$ cat src/rtl/yadder_seq_pkg.sv
// Shared definitions for the multi-cycle add/subtract unit: FSM encodings,
// flag bundle and the counter-width helper.
package yadder_seq_pkg;

    localparam logic [1:0] ST_IDLE = 2'd0;
    localparam logic [1:0] ST_RUN  = 2'd1;
    localparam logic [1:0] ST_DONE = 2'd2;

    typedef struct packed {
        logic cout;
        logic ovf;
        logic zero;
    } flags_t;

    // Chunk index width; a single-chunk build still gets a 1-bit counter.
    function automatic int idx_width(input int n);
        return (n > 1) ? $clog2(n) : 1;
    endfunction

endpackage

$ cat src/rtl/yadder_seq_if.sv
// Request/response bundle of yadder_seq: operands and start in, result, flags
// and ready/done handshake out.
interface yadder_seq_if #(
    parameter int SIZE = 32
);
    logic            start;
    logic            sub;
    logic [SIZE-1:0] a;
    logic [SIZE-1:0] b;
    logic            cin;
    logic            ready;
    logic            done;
    logic [SIZE-1:0] z;
    logic            cout;
    logic            ovf;
    logic            zero;

    modport master (
        output start, sub, a, b, cin,
        input  ready, done, z, cout, ovf, zero
    );

    modport slave (
        input  start, sub, a, b, cin,
        output ready, done, z, cout, ovf, zero
    );

endinterface

$ cat src/rtl/yadder_seq_chunk_add.sv
// Combinational CHUNK-bit ripple adder built from full-adder cells; also
// exposes the carry into its MSB for signed-overflow detection.
module y_chunk_add #(
    parameter int CHUNK = 8
) (
    input  logic [CHUNK-1:0] i_a,
    input  logic [CHUNK-1:0] i_b,
    input  logic             i_cin,
    output logic [CHUNK-1:0] o_sum,
    output logic             o_cout,
    output logic             o_c_msb
);

    logic [CHUNK:0] w_c;

    assign w_c[0] = i_cin;

    for (genvar k = 0; k < CHUNK; k++) begin : g_fa
        assign o_sum[k]   = i_a[k] ^ i_b[k] ^ w_c[k];
        assign w_c[k+1]   = (i_a[k] & i_b[k]) | (i_a[k] & w_c[k]) | (i_b[k] & w_c[k]);
    end

    assign o_cout  = w_c[CHUNK];
    assign o_c_msb = w_c[CHUNK-1];

endmodule

$ cat src/rtl/yadder_seq.sv
// Multi-cycle SIZE-bit add/subtract: one CHUNK-bit slice per clock through a
// single ripple chunk adder, carry held in a register between slices.
module yadder_seq
    import yadder_seq_pkg::*;
#(
    parameter int SIZE  = 32,
    parameter int CHUNK = 8
) (
    input  logic         clk,
    input  logic         rst,
    yadder_seq_if.slave  bus
);

    localparam int N     = SIZE / CHUNK;
    localparam int IDX_W = idx_width(N);

    if (SIZE % CHUNK != 0) begin : g_size_check
        $error("yadder_seq: SIZE (%0d) must be a multiple of CHUNK (%0d)", SIZE, CHUNK);
    end

    logic [1:0]       r_state;
    logic [IDX_W-1:0] r_idx;
    logic [SIZE-1:0]  r_a;
    logic [SIZE-1:0]  r_b;
    logic [SIZE-1:0]  r_acc;
    logic             r_carry;
    logic [SIZE-1:0]  r_z;
    flags_t           r_flags;

    logic [CHUNK-1:0] w_sum;
    logic             w_cout;
    logic             w_c_msb;
    logic [SIZE-1:0]  w_acc_next;
    logic             w_last;

    // Operands shift right each cycle so the active slice is always at bit 0.
    y_chunk_add #(
        .CHUNK (CHUNK)
    ) u_chunk_add (
        .i_a     (r_a[CHUNK-1:0]),
        .i_b     (r_b[CHUNK-1:0]),
        .i_cin   (r_carry),
        .o_sum   (w_sum),
        .o_cout  (w_cout),
        .o_c_msb (w_c_msb)
    );

    // New slice enters at the top; after N cycles the full result is aligned.
    assign w_acc_next = SIZE'({w_sum, r_acc} >> CHUNK);
    assign w_last     = (r_idx == IDX_W'(N - 1));

    // NOTE: state registers use non-blocking assignments so every register
    // samples pre-edge values regardless of statement order.
    always_ff @(posedge clk or posedge rst) begin
        if (rst) begin
            r_state <= ST_IDLE;
            r_idx   <= '0;
            r_a     <= '0;
            r_b     <= '0;
            r_acc   <= '0;
            r_carry <= 1'b0;
            r_z     <= '0;
            r_flags <= '0;
        end else begin
            case (r_state)
                ST_IDLE, ST_DONE: begin
                    if (bus.start) begin
                        // Subtract is a + ~b + 1; the +1 rides in on the carry.
                        r_a     <= bus.a;
                        r_b     <= bus.b ^ {SIZE{bus.sub}};
                        r_carry <= bus.sub | bus.cin;
                        r_idx   <= '0;
                        r_state <= ST_RUN;
                    end else begin
                        r_state <= ST_IDLE;
                    end
                end
                ST_RUN: begin
                    r_a     <= r_a >> CHUNK;
                    r_b     <= r_b >> CHUNK;
                    r_acc   <= w_acc_next;
                    r_carry <= w_cout;
                    r_idx   <= r_idx + 1'b1;
                    if (w_last) begin
                        r_state      <= ST_DONE;
                        r_z          <= w_acc_next;
                        r_flags.cout <= w_cout;
                        r_flags.ovf  <= w_c_msb ^ w_cout;
                        r_flags.zero <= (w_acc_next == '0);
                    end
                end
                default: r_state <= ST_IDLE;
            endcase
        end
    end

    assign bus.ready = (r_state != ST_RUN);
    assign bus.done  = (r_state == ST_DONE);
    assign bus.z     = r_z;
    assign bus.cout  = r_flags.cout;
    assign bus.ovf   = r_flags.ovf;
    assign bus.zero  = r_flags.zero;

endmodule

$ cat src/flat_wrapper.sv
// flat-port wrapper written by rule: the top's interface ports become plain ports
module yadder_seq_flat import yadder_seq_pkg::*;
#(
    parameter int SIZE  = 32,
    parameter int CHUNK = 8
)
  (clk, rst, bus_start, bus_sub, bus_a, bus_b, bus_cin, bus_ready, bus_done, bus_z, bus_cout, bus_ovf, bus_zero);
  yadder_seq_if #(.SIZE(SIZE)) bus_i ();
  input  logic clk;
  input  logic rst;
  input wire logic [$bits(bus_i.start)-1:0] bus_start;
  input wire logic [$bits(bus_i.sub)-1:0] bus_sub;
  input wire logic [$bits(bus_i.a)-1:0] bus_a;
  input wire logic [$bits(bus_i.b)-1:0] bus_b;
  input wire logic [$bits(bus_i.cin)-1:0] bus_cin;
  output wire logic [$bits(bus_i.ready)-1:0] bus_ready;
  output wire logic [$bits(bus_i.done)-1:0] bus_done;
  output wire logic [$bits(bus_i.z)-1:0] bus_z;
  output wire logic [$bits(bus_i.cout)-1:0] bus_cout;
  output wire logic [$bits(bus_i.ovf)-1:0] bus_ovf;
  output wire logic [$bits(bus_i.zero)-1:0] bus_zero;
  assign bus_i.start = bus_start;
  assign bus_i.sub = bus_sub;
  assign bus_i.a = bus_a;
  assign bus_i.b = bus_b;
  assign bus_i.cin = bus_cin;
  assign bus_ready = bus_i.ready;
  assign bus_done = bus_i.done;
  assign bus_z = bus_i.z;
  assign bus_cout = bus_i.cout;
  assign bus_ovf = bus_i.ovf;
  assign bus_zero = bus_i.zero;
  yadder_seq #(.SIZE(SIZE), .CHUNK(CHUNK)) u_core (.clk(clk), .rst(rst), .bus(bus_i));
endmodule
$ cat config.mk
export PLATFORM = asap7
export DESIGN_NAME = yadder_seq_flat
export DESIGN_NICKNAME = d
export VERILOG_FILES = /design/src/rtl/yadder_seq_pkg.sv /design/src/rtl/yadder_seq_if.sv /design/src/rtl/yadder_seq_chunk_add.sv /design/src/rtl/yadder_seq.sv /design/src/flat_wrapper.sv
export SDC_FILE = /design/constraint.sdc
export NUM_CORES = 1
export LEC_CHECK = 0
export BUFFER_PORTS_ARGS = -buffer_cell BUFx2_ASAP7_75t_R
export CAP_MARGIN = 10
export CORE_ASPECT_RATIO = 1.4
export CORE_UTILIZATION = 40
export CORNER = TC
export CTS_CLUSTER_SIZE = 16
export DETAILED_ROUTE_END_ITERATION = 8
export GPL_TIMING_DRIVEN = 1
export PLACE_DENSITY = 0.66
export SKIP_CTS_REPAIR_TIMING = 1
export SYNTH_ARGS = -nofsm -noshare
export SYNTH_HDL_FRONTEND = slang
export SYNTH_SLANG_ARGS = --single-unit
$ cat constraint.sdc
# times in ps, capacitances in fF
create_clock -name clk -period 1600 [get_ports clk]
set_input_delay 320 -clock clk [delete_from_list [all_inputs] [get_ports clk]]
set_output_delay 320 -clock clk [all_outputs]
set_load 2 [all_outputs]
* Yosys cells after proc, flatten, opt, wreduce, memory -nomap -nowiden
Index checks and enable logic that the tools add are counted.
** Storage, ports and cells
- Register bits :: 136
- Input bits :: 69
- Output and inout port bits :: 37
- Word-level logic and storage cells :: 93
** Cells by class
- Add/sub/neg operators :: 1
- Equality and inequality tests :: 6
- Mux-type cells :: 11
- Bitwise operators :: 59
- Reduce and logical (&&, ||, !) cells :: 6
** Operator list (number)
- 32-bit case mux with 2 select lines :: 2
- 32-bit 2-to-1 mux :: 2
- 32-bit logical NOT :: 1
- 32-bit XOR :: 1
- 1-bit bitwise AND :: 24
- 1-bit bitwise OR :: 17
- 1-bit XOR :: 17
- 2-bit case mux with 2 select lines :: 2
- 2-bit equality test, second input constant :: 2
- 2-bit 2-to-1 mux :: 2
- 2-bit by 1-bit != test with 1-bit output, second input constant :: 2
- 2-bit AND reduction :: 2
- 2-bit by 1-bit adder with 2-bit output, second input constant :: 1
- 2-bit by 1-bit equality test with 1-bit output, second input constant :: 1
- 2-bit logical NOT :: 1
- 1-bit 2-to-1 mux :: 2
- 2-bit != test, second input constant :: 1
- 1-bit case mux with 2 select lines :: 1
- 2-bit nonzero test :: 1
- 2-bit OR reduction :: 1

* Logic depth before layout (Yosys ltp)
Gate-level depths: netlist (run 1).
- Depth after elaboration :: 25
- Gate-level depth with buffers :: 19
- Mapped depth without buffers :: 19

* Cells and area by module
From an unflattened synthesis (run 1), not the netlist that was laid out.
** Unflattened totals
- Cells, all modules :: 564
- Area total of the unflattened synthesis :: 91.271 sq um
** Modules (own cells, without submodules)
- yadder_seq :: times used 1, cells each 542, area an instance 88.617 sq um, seq. area each 48.522 sq um
- y_chunk_add :: times used 1, cells each 22, area an instance 2.654 sq um, seq. area each 0.000 sq um

* Worst setup path before layout (run 1)
No wires, ideal clock.
- Path kind :: register -> register
- From :: register u_core.r_b[0]
- To :: register, netlist name u_core.bus.zero
- Setup time :: 18.8 ps
- Arrival time :: 522.4 ps
- Data required time :: 1581.2 ps
- Slack :: 1058.9 ps
- Cell stages (with the launch flop) :: 20
- Buffers on the path :: 0
- Clock period less this slack :: 541.1 ps
- Cell sequence :: DFFASRHQNx1 > INVx1 > FAx1 > INVx1 > FAx1 > INVx1 > FAx1 > INVx1 > FAx1 > INVx1 > FAx1 > INVx1 > FAx1 > FAx1 > INVx1 > FAx1 > INVx1 > AND5x1 > AND4x1 > OA21x2
** Between the ends
- Cells in the longest elaborated chain, start to end :: 23
- Elaborated cells between the ends (all ways) :: 38
- Those cells by class :: bitwise: 37; reduce/logical: 1
** Ends and longest elaborated chain
- from (decl) :: RTL line yadder_seq.sv:24 : logic [SIZE-1:0] r_b;
- from (signal assigned) :: RTL line yadder_seq.sv:70 : r_b <= bus.b ^ {SIZE{bus.sub}};
- from (signal assigned) :: RTL line yadder_seq.sv:80 : r_b <= r_b >> CHUNK;
- 1-bit bitwise AND :: RTL line yadder_seq_chunk_add.sv:20 : assign w_c[k+1] = (i_a[k] & i_b[k]) | (i_a[k] & w_c[k]) | (i_b[k] & w_c[k]);
- 1-bit bitwise OR :: RTL line yadder_seq_chunk_add.sv:20
- 1-bit bitwise OR (*) :: RTL line yadder_seq_chunk_add.sv:20
- 1-bit bitwise AND :: RTL line yadder_seq_chunk_add.sv:20
- 1-bit bitwise OR :: RTL line yadder_seq_chunk_add.sv:20
- 1-bit bitwise OR (*) :: RTL line yadder_seq_chunk_add.sv:20
- 1-bit bitwise AND :: RTL line yadder_seq_chunk_add.sv:20
- 1-bit bitwise OR :: RTL line yadder_seq_chunk_add.sv:20
- [... 8 more ...]
- 1-bit bitwise OR :: RTL line yadder_seq_chunk_add.sv:20
- 1-bit bitwise OR (*) :: RTL line yadder_seq_chunk_add.sv:20
- 1-bit bitwise AND :: RTL line yadder_seq_chunk_add.sv:20
- 1-bit bitwise OR :: RTL line yadder_seq_chunk_add.sv:20
- 1-bit bitwise OR (*) :: RTL line yadder_seq_chunk_add.sv:20
- 1-bit XOR (*) :: RTL line yadder_seq_chunk_add.sv:19 : assign o_sum[k] = i_a[k] ^ i_b[k] ^ w_c[k];
- named net u_core.u_chunk_add.o_sum[7] :: RTL line yadder_seq_chunk_add.sv:9 : output logic [CHUNK-1:0] o_sum,
- 32-bit logical NOT (*) :: RTL line yadder_seq.sv:89 : r_flags.zero <= (w_acc_next == '0);
Mark *: on every way through the listed nets, which the timed path passes. The rest lies on a longest branch.
A chain may end at the register's enable or synchronous reset.

* Worst setup path in the final report (run 1)
- From :: register u_core.r_state[0]
- To :: output port bus_ready
** Between the ends
- Cells in the longest elaborated chain, start to end :: 1
** Ends and longest elaborated chain
- from (decl) :: RTL line yadder_seq.sv:21 : logic [1:0] r_state;
- from (signal assigned) :: RTL line yadder_seq.sv:56 : r_state <= ST_IDLE;
- from (signal assigned) :: RTL line yadder_seq.sv:73 : r_state <= ST_RUN;
- from (signal assigned) :: RTL line yadder_seq.sv:75 : r_state <= ST_IDLE;
- 2-bit by 1-bit != test with 1-bit output :: RTL line yadder_seq.sv:97 : assign bus.ready = (r_state != ST_RUN);
- to (decl) :: RTL line flat_wrapper.sv:16 : output wire logic [$bits(bus_i.ready)-1:0] bus_ready;
No other way between the ends.

==> impl_table.tex, run 1 <==
\begin{tabular}{lr}
\hline
Metric & Value \\
\hline
\multicolumn{2}{l}{\textbf{Setup path}} \\
Peak fanout along the critical path & 54 \\
Instance count on the critical path & 4 \\
Critical Path Sink Type & output pin \\
Logic depth of the worst register-to-register path & 19 \\
Timing startpoint of the critical path & u\_core.r\_state[0] \\
Worst reg2reg startpoint & u\_core.r\_b[0] \\
CP Buf/Inv Count & 3 \\
Internal reg-to-reg setup slack & 1023 ps \\
Cells traversed along the worst timing path & INVx3, AND2x4, INVx3, BUFx2 \\
Slowest cell on crit path & DFFASRHQNx1 \\
Critical path type & flip-flop to output pin \\
Required time at the worst-slack endpoint & 1280 ps \\
Worst endpoint data arrival time & 437 ps \\
Critical Path Most Common Cell & INVx3 \\
Startpoint kind of the worst setup timing path & flip-flop \\
Capturing element of the worst setup path & bus\_ready \\
Cell type group with the largest total delay on the critical path & buffers and inverters \\
Worst flop-to-flop path endpoint & u\_core.bus.zero \\
CP max stage delay & 99 ps \\
\multicolumn{2}{l}{\textbf{STA}} \\
Number of pins exceeding their max-slew limit in the final report & 0 \\
Max-slew headroom & 28.5\% \\
Fin crit share & 47.3\% \\
Worst hold slack after final layout & 55.8 ps \\
Hold violation total from the final report & 0 \\
Unrepaired setup endpoints after global routing & no \\
Highest Clock Rate & 1320 MHz \\
Actual transition at the worst max-transition pin & 229 ps \\
Post-route minimum period & 757 ps \\
Count of final setup violators & 0 \\
Aggregate negative setup slack & 0 ps \\
Final clock skew & 5.64 ps \\
\multicolumn{2}{l}{\textbf{Pwr}} \\
Leak pwr & 69.7 nW \\
PwrDens & 4670 mW/mm\^{}2 \\
Peak ir drop on the vdd network & 1.15 mV \\
\multicolumn{2}{l}{\textbf{Die}} \\
Die span in y & 20.0 um \\
Placeable core area & 228 um\^{}2 \\
Io pins & 106 \\
Initial standard-cell utilization of the core & 40.7\% \\
Chip width & 14.9 um \\
Full die area & 298 um\^{}2 \\
Core Rows & 66 \\
\multicolumn{2}{l}{\textbf{Drt}} \\
Count of nets left with antenna violations after detail routing & 0 \\
Vias per cell & 6.39 \\
Detailed-routing wirelength on M2 & 628 um \\
Number of design-rule violations left by the first detailed-router iteration & 163 \\
WL final & 1.73 mm \\
Routed length on M3 & 881 um \\
Total number of vias & 5827 \\
Wire length on M4 & 151 um \\
Routed WL per cell & 1.90 um \\
Detailed-route DRC error count & 0 \\
Number of detailed-routing iterations run before antenna repair & 3 \\
\multicolumn{2}{l}{\textbf{Layout}} \\
Synth-to-Final Area Change & 20.2\% \\
Share of cells above drive strength 1 & 31.5\% \\
Fin nets & 844 \\
Top library cells by usage in the layout, fill and taps aside & DFFASRHQNx1, TIEHIx1, BUFx2 \\
\# diodes & 0 \\
\multicolumn{2}{l}{\textbf{Logic synthesis}} \\
Cell area after technology mapping & 92.8 um\^{}2 \\
Mean Syn Cell Area & 0.169 um\^{}2 \\
Main flop type after synthesis & DFFASRHQNx1 \\
Synth async-reset ratio & 100\% \\
Sequential-to-total area share from yosys stat & 52.3\% \\
Largest cells by area after synthesis & DFFASRHQNx1, AOI21x1, XNOR2x2 \\
Distinct cell type count after synthesis & 32 \\
Area leader, netlist & DFFASRHQNx1 \\
Yosys top cell area share & 52.3\% \\
Synthesis Warnings & 1 \\
\#FFs+latches synth & 128 \\
Gate Count Post-Synth & 549 \\
\multicolumn{2}{l}{\textbf{Global route}} \\
Total global routing track utilization & 7.35\% \\
Congestion Overflow GR & 0 \\
Vias in the first global route & 5585 \\
Global-route wire length before repair & 2.82 mm \\
Pin count of the biggest net entering global routing & 70 \\
\multicolumn{2}{l}{\textbf{Placed design}} \\
Final weighted congestion in routability-driven placement & 0.543 \\
PortBufs & 105 \\
Total half-perimeter wirelength after legalization and detailed placement & 1.21 mm \\
\multicolumn{2}{l}{\textbf{Clocking}} \\
Clk slew on worst S/H paths & 16 ps \\
Insertion delay to the later sink of the worst-skew pair & 84 ps \\
Max clock buf depth & 2 \\
CTS tree & built \\
Clock tree sinks & 128 \\
Clock Tree Root & BUFx4 \\
Htree depth & 4 \\
Number of buffers created by CTS & 17 \\
\multicolumn{2}{l}{\textbf{Status}} \\
Status & finished clean \\
\multicolumn{2}{l}{\textbf{Job}} \\
Number of max-cap violations & 0 \\
\multicolumn{2}{l}{\textbf{Hold path}} \\
Min-delay worst type & flip-flop to flip-flop \\
\hline
\end{tabular}
-- cells by family (layout without fill, tap and decap cells) --
| kind of cell | after synthesis | after routing | synth area share (%) |
|---|---|---|---|
| fa+ha+maj | 8 | 8 | 1.76 |
| simple gates | 79 | 79 | 9.54 |
| compound gates | 176 | 176 | 22.1 |
| buf+inv | 124 | 228 | 8.55 |
| other cells | 1 | 128 | 0.0471 |
| xor+xnor | 33 | 33 | 5.70 |
| flops | 128 | 128 | 52.3 |
-- state kept, by name, indices dropped and copies added (netlist names) --
name / count
u_core.r_state: 2
u_core.bus.cout: 1
u_core.r_carry: 1
u_core.bus.z: 32
u_core.r_idx: 2
u_core.r_a: 32
u_core.r_b: 32
u_core.bus.zero: 1
u_core.r_acc: 24
u_core.bus.ovf: 1
-- worst register-to-register path, stage delays in order (launching register included) --
cell and delay [ps]:
DFFASRHQNx1 54, INVx1 17, FAx1 26, INVx1 18, FAx1 24, INVx1 19, FAx1 24, INVx1 19
FAx1 26, INVx1 19, FAx1 24, INVx1 19, FAx1 34, FAx1 32, INVx1 23, FAx1 71
INVx1 18, AND5x1 38, AND4x1 32, OA21x2 22
-- routing by layer --
metal	GRT usage, %	vias to the layer above	part of all wire [%]
M6	0	0	0
M2	16.4	3289	36
M5	2.57	0	4.2
M4	2.66	70	8.7
M1	-	2145	-
M3	14.5	323	51
M7	0	-	0
-- cells in the mapped netlist (2+ instances only) --
master and number:
DFFASRHQNx1 128, BUFx4f 2, NAND2x1 4, AO221x1 3, OR2x2 5, XNOR2x2 32, BUFx12f 3, BUFx3 3
AND3x1 22, INVx3 2, AO21x1 32, AO32x1 30, AND2x2 4, OA21x2 8, OAI22x1 14, AOI21x1 52
OA22x2 18, FAx1 8, BUFx2 22, AND5x1 4, BUFx6f 8, AND2x4 30, OAI21x1 18, AND4x1 5
NOR2x1 4, INVx1 82
-- how the worst min path moves through the flow --
stage	cells past startpoint	slack [ps]	from	to
floorplan	1	54	u_core.r_b[22]	u_core.r_b[22]
global placement	1	56	u_core.r_b[20]	u_core.r_b[20]
detailed placement	1	56	u_core.r_b[15]	u_core.r_b[15]
CTS	1	56	u_core.r_b[21]	u_core.r_b[21]
global route	1	57	u_core.r_b[21]	u_core.r_b[21]
finish	1	56	u_core.r_b[16]	u_core.r_b[16]
-- layout make-up --
type	count	area, um^2
clock buffer	23	4.43
fill	1156	117
clock inverter	9	0.846
multi-input combinational	296	36.3
inverter	86	3.92
timing repair buffer	110	8.09
tie	128	5.60
sequential	128	48.5
tap	132	3.85
-- where the power goes --
group	leakage [nW]	switching [W]	total (W)	internal, W
Sequential	22.5	0.0000348	0.000192	0.000158
Clock	7.59	0.0000409	0.000101	0.0000597
Combinational	39.6	0.000123	0.000228	0.000105
-- metrics by stage --
step / instance area, um^2 / util [%] / setup WS (ps) / instances / total power [W]
finish: 112 / 48.9 / 843 / 912 / 0.000521
floorplan: 98.3 / - / 935 / 676 / 0.000396
global route: 112 / 48.9 / 825 / 912 / 0.000541
CTS: 112 / 48.9 / 852 / 912 / 0.000524
global placement: 106 / 46.6 / 944 / 880 / 0.000422
detailed placement: 106 / 46.6 / 943 / 880 / 0.000424
No activity file was read; power rests on OpenSTA's default activity.
==> inputs of run 2 (changes only) <==
Clock period 1600 ps to 790 ps, I/O delays scaled along.
==> run 2 against run 1 <==
Net effect: register-to-register slack got worse by 810 ps; clock power rose by 85%; clock-buffer cell count fell by 5; routed wire length rose by 0.17%; sequential cell count did not move; sequential share of layout area rose by 0.19 points; largest power group unchanged; total power rose by 99%; worst setup slack got worse by 650 ps; highest routed layer unchanged; design area fell by 0.43%; critical path depth did not move; non-clock buffer count did not move; cell count did not move.
==> impl_table.tex, run 2 (synthesis results as in run 1) <==
\begin{tabular}{lr}
\hline
Metric & Value \\
\hline
\multicolumn{2}{l}{\textbf{Die}} \\
Io pins & 106 (unchanged) \\
Core Rows & 66 (unchanged) \\
Chip width & 14.9 um (unchanged) \\
Initial standard-cell utilization of the core & 40.7\% (unchanged) \\
Full die area & 298 um\^{}2 (unchanged) \\
Die span in y & 20.0 um (unchanged) \\
Placeable core area & 228 um\^{}2 (unchanged) \\
\multicolumn{2}{l}{\textbf{Drt}} \\
Vias per cell & 6.38 (-0.19\%) \\
Number of design-rule violations left by the first detailed-router iteration & 126 (-23\%) \\
Count of nets left with antenna violations after detail routing & 0 (unchanged) \\
Number of detailed-routing iterations run before antenna repair & 3 (unchanged) \\
Routed WL per cell & 1.90 um (+0.17\%) \\
Total number of vias & 5816 (-0.19\%) \\
Detailed-route DRC error count & 0 (unchanged) \\
WL final & 1.74 mm (+0.17\%) \\
\multicolumn{2}{l}{\textbf{STA}} \\
Actual transition at the worst max-transition pin & 258 ps (+29.3 ps) \\
Post-route minimum period & 595 ps \\
Hold violation total from the final report & 0 (unchanged) \\
Fin crit share & 75.3\% \\
Aggregate negative setup slack & 0 ps (unchanged) \\
Max-slew headroom & 19.3\% (-9.2 points) \\
Count of final setup violators & 0 (unchanged) \\
Unrepaired setup endpoints after global routing & no \\
Highest Clock Rate & 1680 MHz \\
Number of pins exceeding their max-slew limit in the final report & 0 (unchanged) \\
Final clock skew & 6.72 ps (+1.08 ps) \\
\multicolumn{2}{l}{\textbf{Clocking}} \\
Max clock buf depth & 2 (unchanged) \\
Clk slew on worst S/H paths & 17 ps (about the same) \\
CTS tree & built \\
Htree depth & 4 (unchanged) \\
Clock Tree Root & BUFx4 \\
Number of buffers created by CTS & 17 (unchanged) \\
Clock tree sinks & 128 (unchanged) \\
Insertion delay to the later sink of the worst-skew pair & 86 ps (about the same) \\
\multicolumn{2}{l}{\textbf{Setup path}} \\
Required time at the worst-slack endpoint & 632 ps (-648 ps) \\
Startpoint kind of the worst setup timing path & flip-flop \\
Worst endpoint data arrival time & 437 ps (about the same) \\
Critical path type & flip-flop to output pin \\
Cells traversed along the worst timing path & INVx3, AND2x4, INVx3, BUFx2 \\
Critical Path Most Common Cell & INVx3 \\
CP max stage delay & 99 ps (about the same) \\
Peak fanout along the critical path & 54 (unchanged) \\
Slowest cell on crit path & DFFASRHQNx1 \\
Critical Path Sink Type & output pin \\
\multicolumn{2}{l}{\textbf{Placed design}} \\
Total half-perimeter wirelength after legalization and detailed placement & 1.22 mm (+0.98\%) \\
Final weighted congestion in routability-driven placement & 0.550 (+1.4\%) \\
PortBufs & 105 (unchanged) \\
\multicolumn{2}{l}{\textbf{Layout}} \\
Synth-to-Final Area Change & 19.7\% \\
\# diodes & 0 (unchanged) \\
Share of cells above drive strength 1 & 31.5\% (unchanged) \\
Fin nets & 844 (unchanged) \\
Top library cells by usage in the layout, fill and taps aside & DFFASRHQNx1, TIEHIx1, BUFx2 \\
Final core area utilization & 48.7\% (-0.21 points) \\
\multicolumn{2}{l}{\textbf{Job}} \\
Number of max-cap violations & 0 (unchanged) \\
\multicolumn{2}{l}{\textbf{Pwr}} \\
Peak ir drop on the vdd network & 2.71 mV (+130\%) \\
PwrDens & 9350 mW/mm\^{}2 (+100\%) \\
Leak pwr & 68.9 nW (-1.2\%) \\
\multicolumn{2}{l}{\textbf{Global route}} \\
Global-route wire length before repair & 2.86 mm (+1.3\%) \\
Vias in the first global route & 5613 (+0.50\%) \\
Congestion Overflow GR & 0 (unchanged) \\
Pin count of the biggest net entering global routing & 75 (+7.1\%) \\
Total global routing track utilization & 7.45\% (+0.10 points) \\
\multicolumn{2}{l}{\textbf{Status}} \\
Status & finished clean \\
\multicolumn{2}{l}{\textbf{Hold path}} \\
Min-delay worst type & flip-flop to flip-flop \\
\hline
\end{tabular}
run 2: changes by cell type in the layout (fill, tap and decap cells not counted):
cell	delta
BUFx10	-4
INVx6	+1
INVx4	+3
INVx3	-1
INVx5	+2
BUFx8	-1
run 2: path summary, 6_finish.rpt:
kind	start	endpoint	slack (ps)	depth (start not counted)
max	u_core.r_state[0]	bus_ready	195	4
min	u_core.r_b[16]	u_core.r_b[16]	56	1
max reg2reg	u_core.r_b[0]	u_core.bus.zero	211	19
min reg2reg	u_core.r_b[16]	u_core.r_b[16]	56	1
max in group asynchronous	rst	u_core.r_a[9]	513	3
min in group asynchronous	rst	u_core.bus.z[23]	95	2
run 2: area by class of cell:
class / instances / area [um^2]
tie: 128 / 5.60
multi-input combinational: 296 / 36.3
tap: 132 / 3.85
timing repair buffer: 110 / 8.09
clock buffer: 18 / 3.44
fill: 1177 / 117
inverter: 86 / 3.92
sequential: 128 / 48.5
clock inverter: 14 / 1.36
run 2: routing by layer:
metal	vias to the layer above	track usage, %	routed length, um
M1	2145	-	-
M2	3300	15.8	629
M3	307	15.3	901
M4	64	2.76	138
M5	0	2.59	67
M6	0	0	0
M7	-	0	0
run 2: critical path: cells and delay by family (launching register included):
family / cells / cell delay, ps
buf+inv: 3 / 187
flops: 1 / 99
simple gates: 1 / 45
run 2: report_power, final:
group | internal [W] | leakage [nW] | switching, W
clock network | 0.0000995 | 6.76 | 0.0000876
registers | 0.000319 | 22.5 | 0.0000718
logic | 0.000212 | 39.6 | 0.000249
run 2: per-stage QoR:
step / std cells / hold slack, ps / power (W) / setup slack, ps / instance area (um^2)
floorplan: 676 / 54.2 / 0.000801 / 249 / 98.3
global placement: 880 / 55.9 / 0.000855 / 227 / 106
detailed placement: 880 / 56.6 / 0.000859 / 214 / 106
CTS: 912 / 56.2 / 0.00105 / 203 / 111
global route: 912 / 57.8 / 0.00108 / 180 / 111
finish: 912 / 55.9 / 0.00104 / 195 / 111
==> inputs of run 3 (changes only) <==
Settings changed: ABC_AREA set to 1.
Clock period 790 ps to 550 ps, I/O delays scaled along.
==> run 3 against run 2 <==
Net effect: design area is 1.4% higher; register-to-register slack worse by 180 ps; critical path depth is 16 higher.
==> impl_table.tex, run 3 <==
\begin{tabular}{lr}
\hline
Metric & Value \\
\hline
\multicolumn{2}{l}{\textbf{Hold path}} \\
Worst min-delay path endpoint & u\_core.r\_a[27] \\
Min-delay worst type & input port to flip-flop \\
HP Start & bus\_a[27] \\
Hold path depth & 2 (+1) \\
\multicolumn{2}{l}{\textbf{Setup path}} \\
Worst flop-to-flop path endpoint & u\_core.bus.zero \\
Required time at the worst-slack endpoint & 613 ps (-19 ps) \\
Critical Path Most Common Cell & FAx1 \\
Peak fanout along the critical path & 2 (-96\%) \\
Logic depth of the worst register-to-register path & 20 (+1) \\
Internal reg-to-reg setup slack & 35 ps (-176 ps) \\
Startpoint kind of the worst setup timing path & flip-flop \\
Critical path type & flip-flop to flip-flop \\
Worst reg2reg startpoint & u\_core.r\_b[0] \\
Worst endpoint data arrival time & 579 ps (+142 ps) \\
Timing startpoint of the critical path & u\_core.r\_b[0] \\
CP max stage delay & 58 ps (-41 ps) \\
Slowest cell on crit path & DFFASRHQNx1 \\
Cells traversed along the worst timing path & INVx2, FAx1, INVx1, FAx1, INVx1, FAx1, INVx1, FAx1, INVx1, FAx1, INVx1, FAx1, FAx1, INVx1, FAx1, INVx1, NAND3x1, NOR2x1, NAND2x1, OAI21x1 \\
Critical Path Sink Type & flip-flop \\
\multicolumn{2}{l}{\textbf{Die}} \\
Die span in y & 20.0 um (-0.29\%) \\
Initial standard-cell utilization of the core & 40.4\% (-0.26 points) \\
Io pins & 106 (unchanged) \\
Placeable core area & 228 um\^{}2 (unchanged) \\
Chip width & 14.8 um (-0.28\%) \\
Full die area & 296 um\^{}2 (-0.57\%) \\
Core Rows & 66 (unchanged) \\
\multicolumn{2}{l}{\textbf{STA}} \\
Hold violation total from the final report & 0 (unchanged) \\
Aggregate negative setup slack & 0 ps (unchanged) \\
Final clock skew & 5.23 ps (-1.49 ps) \\
Post-route minimum period & 515 ps \\
Highest Clock Rate & 1940 MHz \\
Max-slew headroom & 39.0\% (+20 points) \\
Count of final setup violators & 0 (unchanged) \\
Fin crit share & 93.7\% \\
Actual transition at the worst max-transition pin & 195 ps (-62.8 ps) \\
Unrepaired setup endpoints after global routing & no \\
Number of pins exceeding their max-slew limit in the final report & 0 (unchanged) \\
Worst hold slack after final layout & 48.4 ps (-7.52 ps) \\
\multicolumn{2}{l}{\textbf{Layout}} \\
\# diodes & 0 (unchanged) \\
Most common cell after layout, fill and taps aside & INVx1 \\
Top library cells by usage in the layout, fill and taps aside & INVx1, DFFASRHQNx1, TIEHIx1 \\
Share of cells above drive strength 1 & 24.2\% (-7.3 points) \\
Synth-to-Final Area Change & 22.1\% \\
Fin nets & 914 (+8.3\%) \\
\multicolumn{2}{l}{\textbf{Clocking}} \\
Insertion delay to the later sink of the worst-skew pair & 84 ps (-2 ps) \\
Htree depth & 4 (unchanged) \\
Clock Tree Root & BUFx4 \\
Max clock buf depth & 2 (unchanged) \\
Number of buffers created by CTS & 17 (unchanged) \\
CTS tree & built \\
Clk slew on worst S/H paths & 16 ps (about the same) \\
Clock tree sinks & 128 (unchanged) \\
\multicolumn{2}{l}{\textbf{Pwr}} \\
Share of total power in the clock network & 19.5\% (+1.5 points) \\
Internal power & 0.000883 W (+40\%) \\
Combinational share of power & 45.4\% (+1.1 points) \\
Switching part of the total & 38.7\% (-0.58 points) \\
Peak ir drop on the vdd network & 3.14 mV (+16\%) \\
Sequential power share & 35.1\% (-2.6 points) \\
PwrDens & 12800 mW/mm\^{}2 (+37\%) \\
P\_sw & 0.000558 W (+37\%) \\
Leak pwr & 66.5 nW (-3.5\%) \\
Post-layout power & 0.00144 W (+39\%) \\
\multicolumn{2}{l}{\textbf{Logic synthesis}} \\
Yosys top cell area share & 52.6\% (+0.34 points) \\
Sequential-to-total area share from yosys stat & 52.6\% (+0.34 points) \\
\#FFs+latches synth & 128 (unchanged) \\
Area leader, netlist & DFFASRHQNx1 \\
Most frequent cells after synthesis & INVx1, DFFASRHQNx1, NOR2x1, AO21x1, AND3x1 \\
Synthesis Warnings & 1 (unchanged) \\
Gate Count Post-Synth & 615 (+12\%) \\
Mean Syn Cell Area & 0.150 um\^{}2 (-11\%) \\
Main flop type after synthesis & DFFASRHQNx1 \\
Distinct cell type count after synthesis & 24 (-25\%) \\
Most frequent cell after synthesis & INVx1 \\
Synth async-reset ratio & 100\% (unchanged) \\
Largest cells by area after synthesis & DFFASRHQNx1, AO221x1, INVx1 \\
Cell area after technology mapping & 92.2 um\^{}2 (-0.64\%) \\
\multicolumn{2}{l}{\textbf{Drt}} \\
Count of nets left with antenna violations after detail routing & 0 (unchanged) \\
WL final & 1.79 mm (+3.2\%) \\
Total number of vias & 6096 (+4.8\%) \\
Vias per cell & 6.21 (-2.7\%) \\
Number of detailed-routing iterations run before antenna repair & 4 (+1) \\
Detailed-route DRC error count & 0 (unchanged) \\
Routed WL per cell & 1.82 um (-4.2\%) \\
Number of design-rule violations left by the first detailed-router iteration & 391 (+210\%) \\
\multicolumn{2}{l}{\textbf{Placed design}} \\
Final weighted congestion in routability-driven placement & 0.556 (+1.0\%) \\
PortBufs & 105 (unchanged) \\
Total half-perimeter wirelength after legalization and detailed placement & 1.24 mm (+1.5\%) \\
\multicolumn{2}{l}{\textbf{Global route}} \\
Pin count of the biggest net entering global routing & 76 (+1.3\%) \\
Total global routing track utilization & 7.58\% (+0.13 points) \\
Congestion Overflow GR & 0 (unchanged) \\
Vias in the first global route & 5722 (+1.9\%) \\
Global-route wire length before repair & 2.88 mm (+0.77\%) \\
\multicolumn{2}{l}{\textbf{Job}} \\
Number of max-cap violations & 0 (unchanged) \\
\multicolumn{2}{l}{\textbf{Status}} \\
Status & finished clean \\
\hline
\end{tabular}
-- run 3: worst max-delay path, delay by kind of cell, from the launching register on --
| kind | cells | cell delay [ps] |
|---|---|---|
| fa+ha+maj | 8 | 238 |
| buf+inv | 8 | 149 |
| flops | 1 | 58 |
| simple gates | 3 | 37 |
| compound gates | 1 | 12 |
-- run 3: worst max path at each step --
stage | end | slack, ps
floorplan | u_core.bus.zero | 38
global placement | u_core.bus.zero | 32
detailed placement | u_core.bus.zero | 27
CTS | u_core.bus.zero | 24
global route | u_core.bus.zero | 1
finish | u_core.bus.zero | 35
-- run 3: cell families after synthesis --
logic type	Yosys count	synth area share (%)
other cells	1	0.0475
simple gates	143	14.0
flops	128	52.6
compound gates	127	15.8
buf+inv	175	9.98
fa+ha+maj	8	1.77
xor+xnor	33	5.74
-- run 3: per-stage QoR --
stage	utilization, %	instances	instance area [um^2]	worst slack (ps)
5_1_grt	49.4	982	113	1.31
2_1_floorplan	-	742	97.7	38.4
3_5_place_dp	46.9	949	107	26.5
6_report	49.4	982	113	34.5
3_3_place_gp	46.9	949	107	31.8
4_1_cts	49.3	981	112	24.0
-- run 3: routing by layer --
| metal | GRT usage, % | up-vias | part of all wire [%] | wire length, um |
|---|---|---|---|---|
| M5 | 2.62 | 0 | 3.0 | 53 |
| M3 | 15.8 | 410 | 52 | 938 |
| M7 | 0 | - | 0 | 0 |
| M4 | 2.61 | 53 | 9.7 | 174 |
| M2 | 16.0 | 3341 | 35 | 624 |
| M6 | 0 | 0 | 0 | 0 |
| M1 | - | 2292 | - | - |
-- run 3: layout make-up --
class                      instances  area (um^2)
sequential                       128         48.5
fill                            1191          115
timing repair buffer             116         8.73
clock inverter                    13         1.65
tap                              132         3.85
clock buffer                      19         3.78
inverter                         135         6.04
multi-input combinational        311         34.4
tie                              128         5.60
-- run 3: power by group through the flow --
| stage | clock (W) | sequential [W] | combinational (W) |
|---|---|---|---|
| 6_report | 0.000281 | 0.000506 | 0.000654 |
| 5_1_grt | 0.000293 | 0.000513 | 0.000693 |
| 4_1_cts | 0.000285 | 0.000506 | 0.000656 |
| 3_5_place_dp | 0 | 0.000511 | 0.000654 |
| 3_3_place_gp | 0 | 0.000510 | 0.000650 |
| 2_1_floorplan | 0 | 0.000503 | 0.000563 |
